<file path="config.mk">
export PLATFORM = ihp-sg13g2
export DESIGN_NAME = async_fifo_rd_ctrl_flat
export DESIGN_NICKNAME = d
export VERILOG_FILES = /design/src/rtl/async_fifo_rd_ctrl_pkg.sv /design/src/rtl/async_fifo_rd_ctrl_if.sv /design/src/rtl/async_fifo_rd_ctrl_gray2bin.sv /design/src/rtl/async_fifo_rd_ctrl.sv /design/src/flat_wrapper.sv
export SDC_FILE = /design/constraint.sdc
export NUM_CORES = 1
export LEC_CHECK = 0
export BUFFER_PORTS_ARGS = -buffer_cell sg13g2_buf_2
export CORE_MARGIN = 20
export CORE_UTILIZATION = 45
export DETAILED_ROUTE_END_ITERATION = 10
export PLACE_DENSITY = 0.69
export SLEW_MARGIN = 20
export SYNTH_ARGS = -nofsm -noshare
export SYNTH_HDL_FRONTEND = slang
export SYNTH_SLANG_ARGS = --single-unit
export TNS_END_PERCENT = 100
</file>
<file path="constraint.sdc">
create_clock -name clk -period 2.45 [get_ports clk]
set_input_delay 0.735 -clock clk [delete_from_list [all_inputs] [get_ports clk]]
set_output_delay 0.735 -clock clk [all_outputs]
set_load 0.02 [all_outputs]
</file>
<file path="src/rtl/async_fifo_rd_ctrl_pkg.sv">
// Shared definitions for the dual-clock FIFO read-side controller: default
// parameters, pointer-width derivation and the Gray encode helper.
package async_fifo_rd_ctrl_pkg;

  localparam int unsigned DEF_ADDR_WIDTH          = 8;
  localparam int unsigned DEF_SYNC_STAGES         = 2;
  localparam int unsigned DEF_ALMOST_EMPTY_THRESH = 4;

  // One extra pointer bit distinguishes full from empty at equal addresses.
  function automatic int unsigned ptr_w(input int unsigned addr_width);
    return addr_width + 1;
  endfunction

  function automatic logic [31:0] bin2gray(input logic [31:0] bin);
    return bin ^ (bin >> 1);
  endfunction

endpackage

</file>
<file path="src/rtl/async_fifo_rd_ctrl_if.sv">
// Read-side FIFO bus: write-domain pointer in, RAM strobe/address and flags out.
interface async_fifo_rd_ctrl_if
  import async_fifo_rd_ctrl_pkg::*;
#(
  parameter int unsigned ADDR_WIDTH = DEF_ADDR_WIDTH
) ();

  localparam int unsigned PTR_W = ptr_w(ADDR_WIDTH);

  logic [PTR_W-1:0]      wr_gray_ptr;
  logic                  rd_req;
  logic                  rd_en;
  logic [ADDR_WIDTH-1:0] rd_addr;
  logic [PTR_W-1:0]      rd_gray_ptr;
  logic                  empty;
  logic                  almost_empty;
  logic [PTR_W-1:0]      rd_count;

  modport master (
    input  wr_gray_ptr, rd_req,
    output rd_en, rd_addr, rd_gray_ptr, empty, almost_empty, rd_count
  );

  modport slave (
    output wr_gray_ptr, rd_req,
    input  rd_en, rd_addr, rd_gray_ptr, empty, almost_empty, rd_count
  );

endinterface

</file>
<file path="src/rtl/async_fifo_rd_ctrl_gray2bin.sv">
// Gray-to-binary decoder: each binary bit is the XOR of all Gray bits at or above it.
module async_fifo_rd_ctrl_gray2bin #(
  parameter int unsigned WIDTH = 9
) (
  input  logic [WIDTH-1:0] gray_i,
  output logic [WIDTH-1:0] bin_o
);

  always_comb begin
    bin_o = '0;
    for (int i = 0; i < WIDTH; i++) begin
      bin_o[i] = ^(gray_i >> i);
    end
  end

endmodule

</file>
<file path="src/rtl/async_fifo_rd_ctrl.sv">
// Read-side pointer/flag controller of a dual-clock FIFO: synchronizes the write
// Gray pointer, advances the read pointer and registers empty/almost-empty/count.
module async_fifo_rd_ctrl
  import async_fifo_rd_ctrl_pkg::*;
#(
  parameter int unsigned ADDR_WIDTH          = DEF_ADDR_WIDTH,
  parameter int unsigned SYNC_STAGES         = DEF_SYNC_STAGES,
  parameter int unsigned ALMOST_EMPTY_THRESH = DEF_ALMOST_EMPTY_THRESH
) (
  input  logic                 clk,
  input  logic                 rst_n,
  async_fifo_rd_ctrl_if.master bus
);

  localparam int unsigned PTR_W = ptr_w(ADDR_WIDTH);

  if (SYNC_STAGES < 2) begin : g_bad_sync
    $error("SYNC_STAGES must be at least 2");
  end

  logic [PTR_W-1:0] sync_q [SYNC_STAGES];
  logic [PTR_W-1:0] wr_gray_sync;
  logic [PTR_W-1:0] wr_bin_sync;

  logic [PTR_W-1:0] rd_bin_q,   rd_bin_d;
  logic [PTR_W-1:0] rd_gray_q,  rd_gray_d;
  logic [PTR_W-1:0] count_q,    count_d;
  logic             empty_q,    empty_d;
  logic             almost_q,   almost_d;
  logic             rd_en;

  // Plain flop chain crossing from the write clock; nothing between stages.
  always_ff @(posedge clk or negedge rst_n) begin
    if (!rst_n) begin
      for (int s = 0; s < int'(SYNC_STAGES); s++) begin
        sync_q[s] <= '0;
      end
    end else begin
      sync_q[0] <= bus.wr_gray_ptr;
      for (int s = 1; s < int'(SYNC_STAGES); s++) begin
        sync_q[s] <= sync_q[s-1];
      end
    end
  end

  assign wr_gray_sync = sync_q[SYNC_STAGES-1];

  async_fifo_rd_ctrl_gray2bin #(
    .WIDTH (PTR_W)
  ) u_gray2bin (
    .gray_i (wr_gray_sync),
    .bin_o  (wr_bin_sync)
  );

  assign rd_en = bus.rd_req & ~empty_q;

  // Flags are computed from the post-read pointer so the last read raises empty.
  always_comb begin
    rd_bin_d  = rd_bin_q + PTR_W'(rd_en);
    rd_gray_d = PTR_W'(bin2gray(32'(rd_bin_d)));
    count_d   = wr_bin_sync - rd_bin_d;
    empty_d   = (rd_gray_d == wr_gray_sync);
    almost_d  = (32'(count_d) <= ALMOST_EMPTY_THRESH);
  end

  always_ff @(posedge clk or negedge rst_n) begin
    if (!rst_n) begin
      rd_bin_q  <= '0;
      rd_gray_q <= '0;
      count_q   <= '0;
      empty_q   <= 1'b1;
      almost_q  <= 1'b1;
    end else begin
      rd_bin_q  <= rd_bin_d;
      rd_gray_q <= rd_gray_d;
      count_q   <= count_d;
      empty_q   <= empty_d;
      almost_q  <= almost_d;
    end
  end

  assign bus.rd_en        = rd_en;
  assign bus.rd_addr      = rd_bin_q[ADDR_WIDTH-1:0];
  assign bus.rd_gray_ptr  = rd_gray_q;
  assign bus.empty        = empty_q;
  assign bus.almost_empty = almost_q;
  assign bus.rd_count     = count_q;

endmodule

</file>
<file path="src/flat_wrapper.sv">
// flat-port wrapper written by rule: the top's interface ports become plain ports
module async_fifo_rd_ctrl_flat import async_fifo_rd_ctrl_pkg::*;
#(
  parameter int unsigned ADDR_WIDTH          = DEF_ADDR_WIDTH,
  parameter int unsigned SYNC_STAGES         = DEF_SYNC_STAGES,
  parameter int unsigned ALMOST_EMPTY_THRESH = DEF_ALMOST_EMPTY_THRESH
)
  (clk, rst_n, bus_wr_gray_ptr, bus_rd_req, bus_rd_en, bus_rd_addr, bus_rd_gray_ptr, bus_empty, bus_almost_empty, bus_rd_count);
  async_fifo_rd_ctrl_if #(.ADDR_WIDTH(ADDR_WIDTH)) bus_i ();
  input  logic clk;
  input  logic rst_n;
  input wire logic [$bits(bus_i.wr_gray_ptr)-1:0] bus_wr_gray_ptr;
  input wire logic [$bits(bus_i.rd_req)-1:0] bus_rd_req;
  output wire logic [$bits(bus_i.rd_en)-1:0] bus_rd_en;
  output wire logic [$bits(bus_i.rd_addr)-1:0] bus_rd_addr;
  output wire logic [$bits(bus_i.rd_gray_ptr)-1:0] bus_rd_gray_ptr;
  output wire logic [$bits(bus_i.empty)-1:0] bus_empty;
  output wire logic [$bits(bus_i.almost_empty)-1:0] bus_almost_empty;
  output wire logic [$bits(bus_i.rd_count)-1:0] bus_rd_count;
  assign bus_i.wr_gray_ptr = bus_wr_gray_ptr;
  assign bus_i.rd_req = bus_rd_req;
  assign bus_rd_en = bus_i.rd_en;
  assign bus_rd_addr = bus_i.rd_addr;
  assign bus_rd_gray_ptr = bus_i.rd_gray_ptr;
  assign bus_empty = bus_i.empty;
  assign bus_almost_empty = bus_i.almost_empty;
  assign bus_rd_count = bus_i.rd_count;
  async_fifo_rd_ctrl #(.ADDR_WIDTH(ADDR_WIDTH), .SYNC_STAGES(SYNC_STAGES), .ALMOST_EMPTY_THRESH(ALMOST_EMPTY_THRESH)) u_core (.clk(clk), .rst_n(rst_n), .bus(bus_i));
endmodule
</file>
# [After elaboration in Yosys (flattened, before gate mapping)]
# Index checks and enable logic that the tools add are counted.
[totals] register_bits=47 output_inout_bits=29 word_cells=23 in_bits=12
[classes] n_addsub=2 eq_ne=1 magnitude_cmp=1 bitwise=3 reduce_logical=9
[op_table] operator="XOR reduction 9 bit" count=9
[op_table] operator="adder 9 x 1 -> 9 bit" count=1
[op_table] operator="equality test 9 bit" count=1
[op_table] operator="less-or-equal comparator 9 x 3 -> 1 bit (second input constant)" count=1
[op_table] operator="subtractor 9 bit" count=1
[op_table] operator="bitwise XOR 9 x 8 -> 9 bit" count=1
[op_table] operator="AND 1 bit" count=1
[op_table] operator="NOT 1 bit" count=1

# [Longest topological paths before layout]
# Gate-level depths: netlist (run 1).
[logic_depth] depth_word=5 mapped_depth=12 ltp_nobuf=11

# [Modules after synthesis]
# A second synthesis (run 1) with hierarchy kept.
[unflattened] hier_cells=198 hier_area_um2=3988.0
[by_module_without_submodules] mod="async_fifo_rd_ctrl" area_each_um2=3792.1 cells_per_inst=184 n_inst=1 seq_area_each_um2=2253.5
[by_module_without_submodules] mod="async_fifo_rd_ctrl_gray2bin" area_each_um2=196.0 cells_per_inst=14 n_inst=1 seq_area_each_um2=0.0

# [Worst setup path before layout (run 1)]
# OpenSTA, ideal clock, no wires.
[synth_timing] path_kind="input to register" from="in bus_rd_req" to="reg u_core.almost_q (netlist: u_core.bus.almost_empty)" setup_time_ns=0.135 path_buffers=1 path_stages=12 path_slack_ns=-0.102 required_ns=2.315 arrival_ns=2.417 path_cell_list="nand2_1 inv_1 xnor2_1 nor2_1 nor4_1 nor3_1 a221oi_1 buf_4 a221oi_1 or3_2 a221oi_1 nand4_1"
[synth_between] elab_chain_cells=4
[synth_lines] item="start, declared" line="flat_wrapper.sv:13" rtl="input wire logic [$bits(bus_i.rd_req)-1:0] bus_rd_req;"
[synth_lines] item="AND 1 bit" line="async_fifo_rd_ctrl.sv:55" rtl="assign rd_en = bus.rd_req & ~empty_q;"
[synth_lines] item="via bus_rd_en" line="flat_wrapper.sv:14" rtl="output wire logic [$bits(bus_i.rd_en)-1:0] bus_rd_en;"
[synth_lines] item="adder 9 x 1 -> 9 bit" line="async_fifo_rd_ctrl.sv:59" rtl="rd_bin_d = rd_bin_q + PTR_W'(rd_en);"
[synth_lines] item="subtractor 9 bit" line="async_fifo_rd_ctrl.sv:61" rtl="count_d = wr_bin_sync - rd_bin_d;"
[synth_lines] item="less-or-equal comparator 9 x 3 -> 1 bit" line="async_fifo_rd_ctrl.sv:63" rtl="almost_d = (32'(count_d) <= ALMOST_EMPTY_THRESH);"
[synth_lines] item="end signal, assigned" line="async_fifo_rd_ctrl.sv:78" rtl="almost_q <= almost_d;"
[synth_lines] item="end, declared" line="async_fifo_rd_ctrl.sv:29" rtl="logic almost_q, almost_d;"
# The timed path passes the listed nets, and every way through them passes these cells.

# [Worst setup path in the final report (run 1)]
[layout_timing] from="in bus_rd_req" to="reg u_core.almost_q (netlist: u_core.bus.almost_empty)"
[layout_between] elab_chain_cells=4
[layout_lines] item="AND 1 bit" line="async_fifo_rd_ctrl.sv:55"
[layout_lines] item="adder 9 x 1 -> 9 bit" line="async_fifo_rd_ctrl.sv:59"
[layout_lines] item="subtractor 9 bit" line="async_fifo_rd_ctrl.sv:61"
[layout_lines] item="less-or-equal comparator 9 x 3 -> 1 bit" line="async_fifo_rd_ctrl.sv:63"
# No other way between the ends.

==> results of run 1 <==
[routing by layer]
metal	share of wire [%]	vias up	global-route usage [%]	wire length (um)
Metal1	-	1199	-	-
Metal3	43	38	9.305	3654
Metal4	1.5	2	0	125
Metal5	0.28	-	0	24
Metal2	55	971	15.62	4727
[Yosys cell counts (all sizes together)]
| cell type | instances |
|---|---|
| nand4 | 6 |
| a221oi | 8 |
| and2 | 3 |
| nand2 | 23 |
| and3 | 1 |
| and4 | 2 |
| nand3b | 2 |
| a21o | 5 |
| mux2 | 5 |
| inv | 20 |
| xor2 | 10 |
| nor4 | 3 |
| o21ai | 21 |
| buf | 8 |
| or3 | 6 |
| a21oi | 14 |
| or2 | 5 |
| nor2b | 2 |
| a22oi | 4 |
| xnor2 | 43 |
| nor3 | 7 |
| or4 | 2 |
| dfrbpq | 46 |
| nand3 | 10 |
| nor2 | 20 |
[what timing repair did]
item,in CTS,in global routing
resized for setup,0,5
setup buffers,0,5
endpoints found under the setup margin,0,1
[critical path: cells and delay by family]
family	cells	cell delay, ns
AOI/OAI and AO/OA	5	0.66
buffers and inverters	3	0.28
and+or+nand+nor	4	0.65
xor gates and xnor gates	1	0.11
[area by class of cell]
type | instances | share of cell area [%]
clock buffers | 9 | 2.308
clock inverters | 2 | 0.1923
inverters | 20 | 1.987
multi-input cells | 202 | 40.19
flip-flops and latches | 46 | 39.81
repair buffers | 103 | 15.51
[per-stage QoR]
stage / TNS [ns] / instance area [um^2] / utilization, % / instances
3_5_place_dp: -0.2341 / 5456 / 54.55 / 366
2_1_floorplan: -0.01622 / 4723 / - / 276
6_report: 0 / 5661 / 56.60 / 382
3_3_place_gp: -0.1139 / 5456 / 54.55 / 366
5_1_grt: -0.001219 / 5661 / 56.60 / 382
4_1_cts: 0 / 5597 / 55.97 / 377
[power groups by stage]
stage               clock (mW)  combinational, mW  sequential [mW]
detailed placement           0               1.37             1.37
CTS                      0.316               1.38             1.36
floorplan                    0              0.820             1.46
global placement             0               1.34             1.37
finish                   0.301               1.40             1.36
global route             0.343               1.54             1.37
[logic make-up after synthesis]
group | synth area share [%]
mux | 1.934
simple gates | 17.83
compound gates | 11.53
flops | 48.05
xor+xnor | 16.40
buf+inv | 4.255
[registers in the layout, indices dropped and copies added (netlist names)]
signal / cells
u_core.rd_bin_q: 9
u_core.bus.rd_gray_ptr: 8
u_core.bus.empty: 1
u_core.sync_q: 9
u_core.bus.almost_empty: 1
u_core.wr_gray_sync: 9
u_core.bus.rd_count: 9
[worst min path at each step]
stage | startpoint | to | slack (ns) | cells past startpoint
floorplan | u_core.sync_q[9] | u_core.wr_gray_sync[0] | 0.18 | 0
global placement | u_core.sync_q[11] | u_core.wr_gray_sync[2] | 0.18 | 0
detailed placement | u_core.sync_q[11] | u_core.wr_gray_sync[2] | 0.18 | 0
CTS | u_core.sync_q[17] | u_core.wr_gray_sync[8] | 0.19 | 0
global route | u_core.sync_q[14] | u_core.wr_gray_sync[5] | 0.19 | 0
finish | u_core.sync_q[10] | u_core.wr_gray_sync[1] | 0.19 | 0
==> results.sh, run 1 <==
export IMPL_power_density_nw_per_um2=540.3
export IMPL_regToRegEndpoint="u_core.bus.almost_empty"
export IMPL_power_frac_comb_pct=45.6
export IMPL_ys_seq_area_share_pct=48.05
export IMPL_worst_slew_pin_transition_ns=0.2602
export IMPL_grt_max_degree=9
export IMPL_synth_area_um2=4690
export IMPL_mean_instance_size_in_the_synthesized_netlist_um2=16.99
export IMPL_synth_top_cells_by_area="dfrbpq_1 (48%), xnor2_1 (13%), o21ai_1 (4.1%)"
export IMPL_route_detailed_drc=0
export IMPL_yosys_top_cell_area_share_pct=48.05
export IMPL_mostFrequentLayoutCell="buf_1"
export IMPL_worstPathArrival_ns=2.45
export IMPL_yosys_cell_types_count=30
export IMPL_num_rows=26
export IMPL_h_tree_levels=3
export IMPL_route_vias_total=2210
export IMPL_globalRouteTotalUtil_pct=6.036
export IMPL_hpwlAfterDp_mm=6.774
export IMPL_finalWeightedCongestion=0.4758
export IMPL_cts_hold_buf=0
export IMPL_placement_setup_worst_slack_ns=-0.1544
export IMPL_worst_setup_path_startpoint="bus_rd_req"
export IMPL_synth_largest_area_cell="dfrbpq_1"
export IMPL_cp_end_kind="flop"
export IMPL_worst_hold_slack_ns=0.1912
export IMPL_vias_per_cell=5.785
export IMPL_sw_frac_of_total_pct=32.98
export IMPL_average_routed_wire_per_standard_cell_um=22.34
export IMPL_p_leak_nw=300.7
export IMPL_cp_cell_sequence="buf_2 > and4_2 > and4_2 > nand2_1 > xor2_1 > buf_2 > o21ai_1 > o21ai_1 > a221oi_1 > buf_1 > o21ai_1 > a221oi_1 > nand4_1"
export IMPL_floorplan_initialDensity_pct=46.90
export IMPL_gr_total_overflow=0
export IMPL_number_of_endpoints_failing_setup_at_the_final_stage=0
export IMPL_final_hold_violation_count=0
export IMPL_switchingPower_mw=1.009
export IMPL_firstDrtPassIters=4
export IMPL_chipWidth_um=142.1
export IMPL_multi_input_comb_area_um2=2275
export IMPL_cts_made_buffers=9
export IMPL_slowest_stage="and4_2"
export IMPL_final_fill_count=557
export IMPL_finalMaxSlewViolations=0
export IMPL_clock_sinks=46
export IMPL_grt_antenna_before_repair=0
export IMPL_max_cap_violations=0
export IMPL_crit_path_start_kind="input pin"
export IMPL_cts_tree="done"
export IMPL_setup_reg_to_reg_worst_slack_ns=0.22
export IMPL_clock_path_buffers=2
export IMPL_cts_root_buf="buf_4"
export IMPL_first_pass_grt_wire_length_mm=13.59
export IMPL_port_buffers=40
export IMPL_hold_path_class="flop to flop"
export IMPL_slew_limit_headroom_pct=89.62
export IMPL_crit_type="input pin to flop"
export IMPL_post_synth_inst_count=276
export IMPL_period_needed_ns=2.350
export IMPL_tap_cells=0
export IMPL_total_power_mw=3.058
export IMPL_fanout_violations=0
export IMPL_timing_final_ws_setup_ns=0.09961
export IMPL_power_share_sequential_pct=44.5
export IMPL_syn2layout_area_growth_pct=20.70
export IMPL_critical_path_peak_fanout=6
export IMPL_core_area_um2=10000
export IMPL_crit_end="u_core.bus.almost_empty"
export IMPL_antenna_diode_count=0
export IMPL_register_area_um2=2253
export IMPL_ff2ff_path_depth=12
export IMPL_design_portCount=41
export IMPL_result_of_the_run="finished, final reports clean"
export IMPL_first_global_vias=2218
export IMPL_dieHeight_um=142.1
export IMPL_cp_slowest_stage_delay_ns=0.23
export IMPL_critical_path_top_cell_by_count="o21ai_1"
export IMPL_fp_dieArea_um2=20190
export IMPL_clk_pin_slew_worst_paths_ns=0.04
export IMPL_layout_worst_path_cycle_share_pct=95.93
export IMPL_synthesis_nets=288
export IMPL_vdd_ir_drop_max_uv=4094
export IMPL_power_clock_fraction_pct=9.8
export IMPL_finClkSkew_ns=0.007722
export IMPL_drt_iter0_markers=158
export IMPL_final_net_count=394
export IMPL_insertion_delay_to_the_later_sink_of_the_worst_skew_pair_ns=0.24
export IMPL_yosys_register_bits=46
export IMPL_layout_cells_most_common_list="buf_1 (53), buf_2 (46), dfrbpq_1 (46), xnor2_1 (43), nand2_1 (23)"
export IMPL_ys_warnings_count=1
export IMPL_reg2reg_from="u_core.wr_gray_sync[5]"
export IMPL_achievable_frequency_ghz=0.4255
export IMPL_detail_route_wirelength_mm=8.532
export IMPL_layout_drive_gt1_share_pct=18.32
export IMPL_detail_route_antenna_nets=0
export IMPL_required_ns=2.55
export IMPL_cellInternalPower_mw=2.049
Power figures use the tool's default switching activity.
==> run 2, diff against run 1 <==
Settings changed: CORE_ASPECT_RATIO set to 1.25.
==> results.sh, run 2 (synthesized netlist as in run 1, its figures left out) <==
export IMPL_result_of_the_run="finished, final reports clean"
export IMPL_route_vias_total=2174
export IMPL_achievable_frequency_ghz=0.4331
export IMPL_cts_made_buffers=9
export IMPL_floorplan_initialDensity_pct=47.16
export IMPL_detail_route_wirelength_mm=8.445
export IMPL_tap_cells=0
export IMPL_antenna_diode_count=0
export IMPL_num_rows=29
export IMPL_route_detailed_drc=0
export IMPL_final_fill_count=561
export IMPL_chipWidth_um=131.3
export IMPL_place_inst=368
export IMPL_gr_total_overflow=0
export IMPL_first_global_vias=2217
export IMPL_worstPathArrival_ns=2.41
export IMPL_final_hold_violation_count=0
export IMPL_design_portCount=41
export IMPL_crit_path_start_kind="input pin"
export IMPL_max_cap_violations=0
export IMPL_cts_root_buf="buf_4"
export IMPL_fanout_violations=0
export IMPL_globalRouteTotalUtil_pct=6.129
export IMPL_layout_worst_path_cycle_share_pct=94.24
export IMPL_post_cts_resized=0
export IMPL_final_core_util_pct=55.94
export IMPL_insertion_delay_to_the_later_sink_of_the_worst_skew_pair_ns=0.24
export IMPL_dieHeight_um=154.1
export IMPL_cts_repair_timing_setup_buffer_count=0
export IMPL_drt_iter0_markers=132
export IMPL_hold_path_class="flop to flop"
export IMPL_finalWeightedCongestion=0.4916
export IMPL_finClkSkew_ns=0.01383
export IMPL_first_pass_grt_wire_length_mm=13.72
export IMPL_layout_cells_most_common_list="buf_1 (57), dfrbpq_1 (46), xnor2_1 (43), buf_2 (43), nand2_1 (23)"
export IMPL_worst_slew_pin_transition_ns=0.2617
export IMPL_required_ns=2.55
export IMPL_timing_final_ws_setup_ns=0.1412
export IMPL_grt_max_degree=9
export IMPL_core_area_um2=9945
export IMPL_clock_sinks=46
export IMPL_clk_pin_slew_worst_paths_ns=0.05
export IMPL_slew_limit_headroom_pct=89.56
export IMPL_placement_setup_worst_slack_ns=-0.08674
export IMPL_finalMaxSlewViolations=0
export IMPL_p_leak_nw=301.3
export IMPL_h_tree_levels=3
export IMPL_count_of_non_filler_cells_in_the_finished_layout=379
export IMPL_vdd_ir_drop_max_uv=3931
export IMPL_hpwlAfterDp_mm=6.832
export IMPL_critical_path_peak_fanout=6
export IMPL_mostFrequentLayoutCell="buf_1"
export IMPL_cp_end_kind="flop"
export IMPL_power_density_nw_per_um2=539.9
export IMPL_syn2layout_area_growth_pct=18.61
export IMPL_crit_type="input pin to flop"
export IMPL_grt_antenna_before_repair=0
export IMPL_totalNegativeSetupSlack_ns=0
export IMPL_layout_drive_gt1_share_pct=15.30
export IMPL_cts_tree="done"
export IMPL_vias_per_cell=5.736
export IMPL_grt_setup_unrepaired="false"
export IMPL_clock_path_buffers=2
export IMPL_number_of_endpoints_failing_setup_at_the_final_stage=0
export IMPL_port_buffers=40
export IMPL_cts_hold_buf=0
export IMPL_firstDrtPassIters=4
export IMPL_fp_dieArea_um2=20240
export IMPL_detail_route_antenna_nets=0
export IMPL_period_needed_ns=2.309
export IMPL_average_routed_wire_per_standard_cell_um=22.28
export IMPL_final_net_count=391
export IMPL_setup_reg_to_reg_worst_slack_ns=0.35
-- run 2: cell types whose count changed in the layout (fill, tap and decap cells not counted), sizes merged --
cell  previous run  this run
buf            112       109
-- run 2: worst max-delay path, stage by stage --
cell and delay, ns:
buf_2 0.06, and4_1 0.21, and4_1 0.25, nand2_1 0.08
xor2_1 0.20, o21ai_1 0.13, a221oi_1 0.18, a21oi_1 0.07
or3_2 0.18, a221oi_1 0.18, nand4_1 0.13
-- run 2: final timing paths --
check | startpoint | end | depth (start not counted)
max reg2reg | u_core.wr_gray_sync[5] | u_core.bus.almost_empty | 12
max in group asynchronous | rst_n | u_core.bus.rd_gray_ptr[2] | 3
min in group asynchronous | rst_n | u_core.rd_bin_q[6] | 1
max | bus_rd_req | u_core.bus.almost_empty | 11
min | u_core.sync_q[13] | u_core.wr_gray_sync[4] | 0
min reg2reg | u_core.sync_q[13] | u_core.wr_gray_sync[4] | 0
-- run 2: power breakdown --
group	internal, mW	switching (mW)
sequential	1.29	0.0820
combinational	0.591	0.747
clock	0.137	0.160
-- run 2: metrics by stage --
| stage | total power [mW] | hold WS [ns] | area, um^2 |
|---|---|---|---|
| after floorplan | 2.280 | 0.1836 | 4723 |
| after global placement | 2.691 | 0.1844 | 5421 |
| after detailed placement | 2.715 | 0.1842 | 5421 |
| after CTS | 3.021 | 0.1905 | 5563 |
| after global routing | 3.197 | 0.1957 | 5563 |
| final | 3.003 | 0.1910 | 5563 |
-- run 2: final cells by class --
type | instances | area [um^2] | share of cell area [%]
flip-flops and latches | 46 | 2253 | 40.51
multi-input cells | 202 | 2252 | 40.48
repair buffers | 100 | 803.8 | 14.45
clock buffers | 9 | 130.6 | 2.348
inverters | 20 | 112.5 | 2.022
clock inverters | 2 | 10.89 | 0.1957
-- run 2: routing by layer --
layer	global-route usage [%]	routed length (um)	vias to the layer above
Metal5	0	4	-
Metal4	0.4196	244	2
Metal3	8.823	3370	51
Metal2	16.32	4825	930
Metal1	-	-	1191
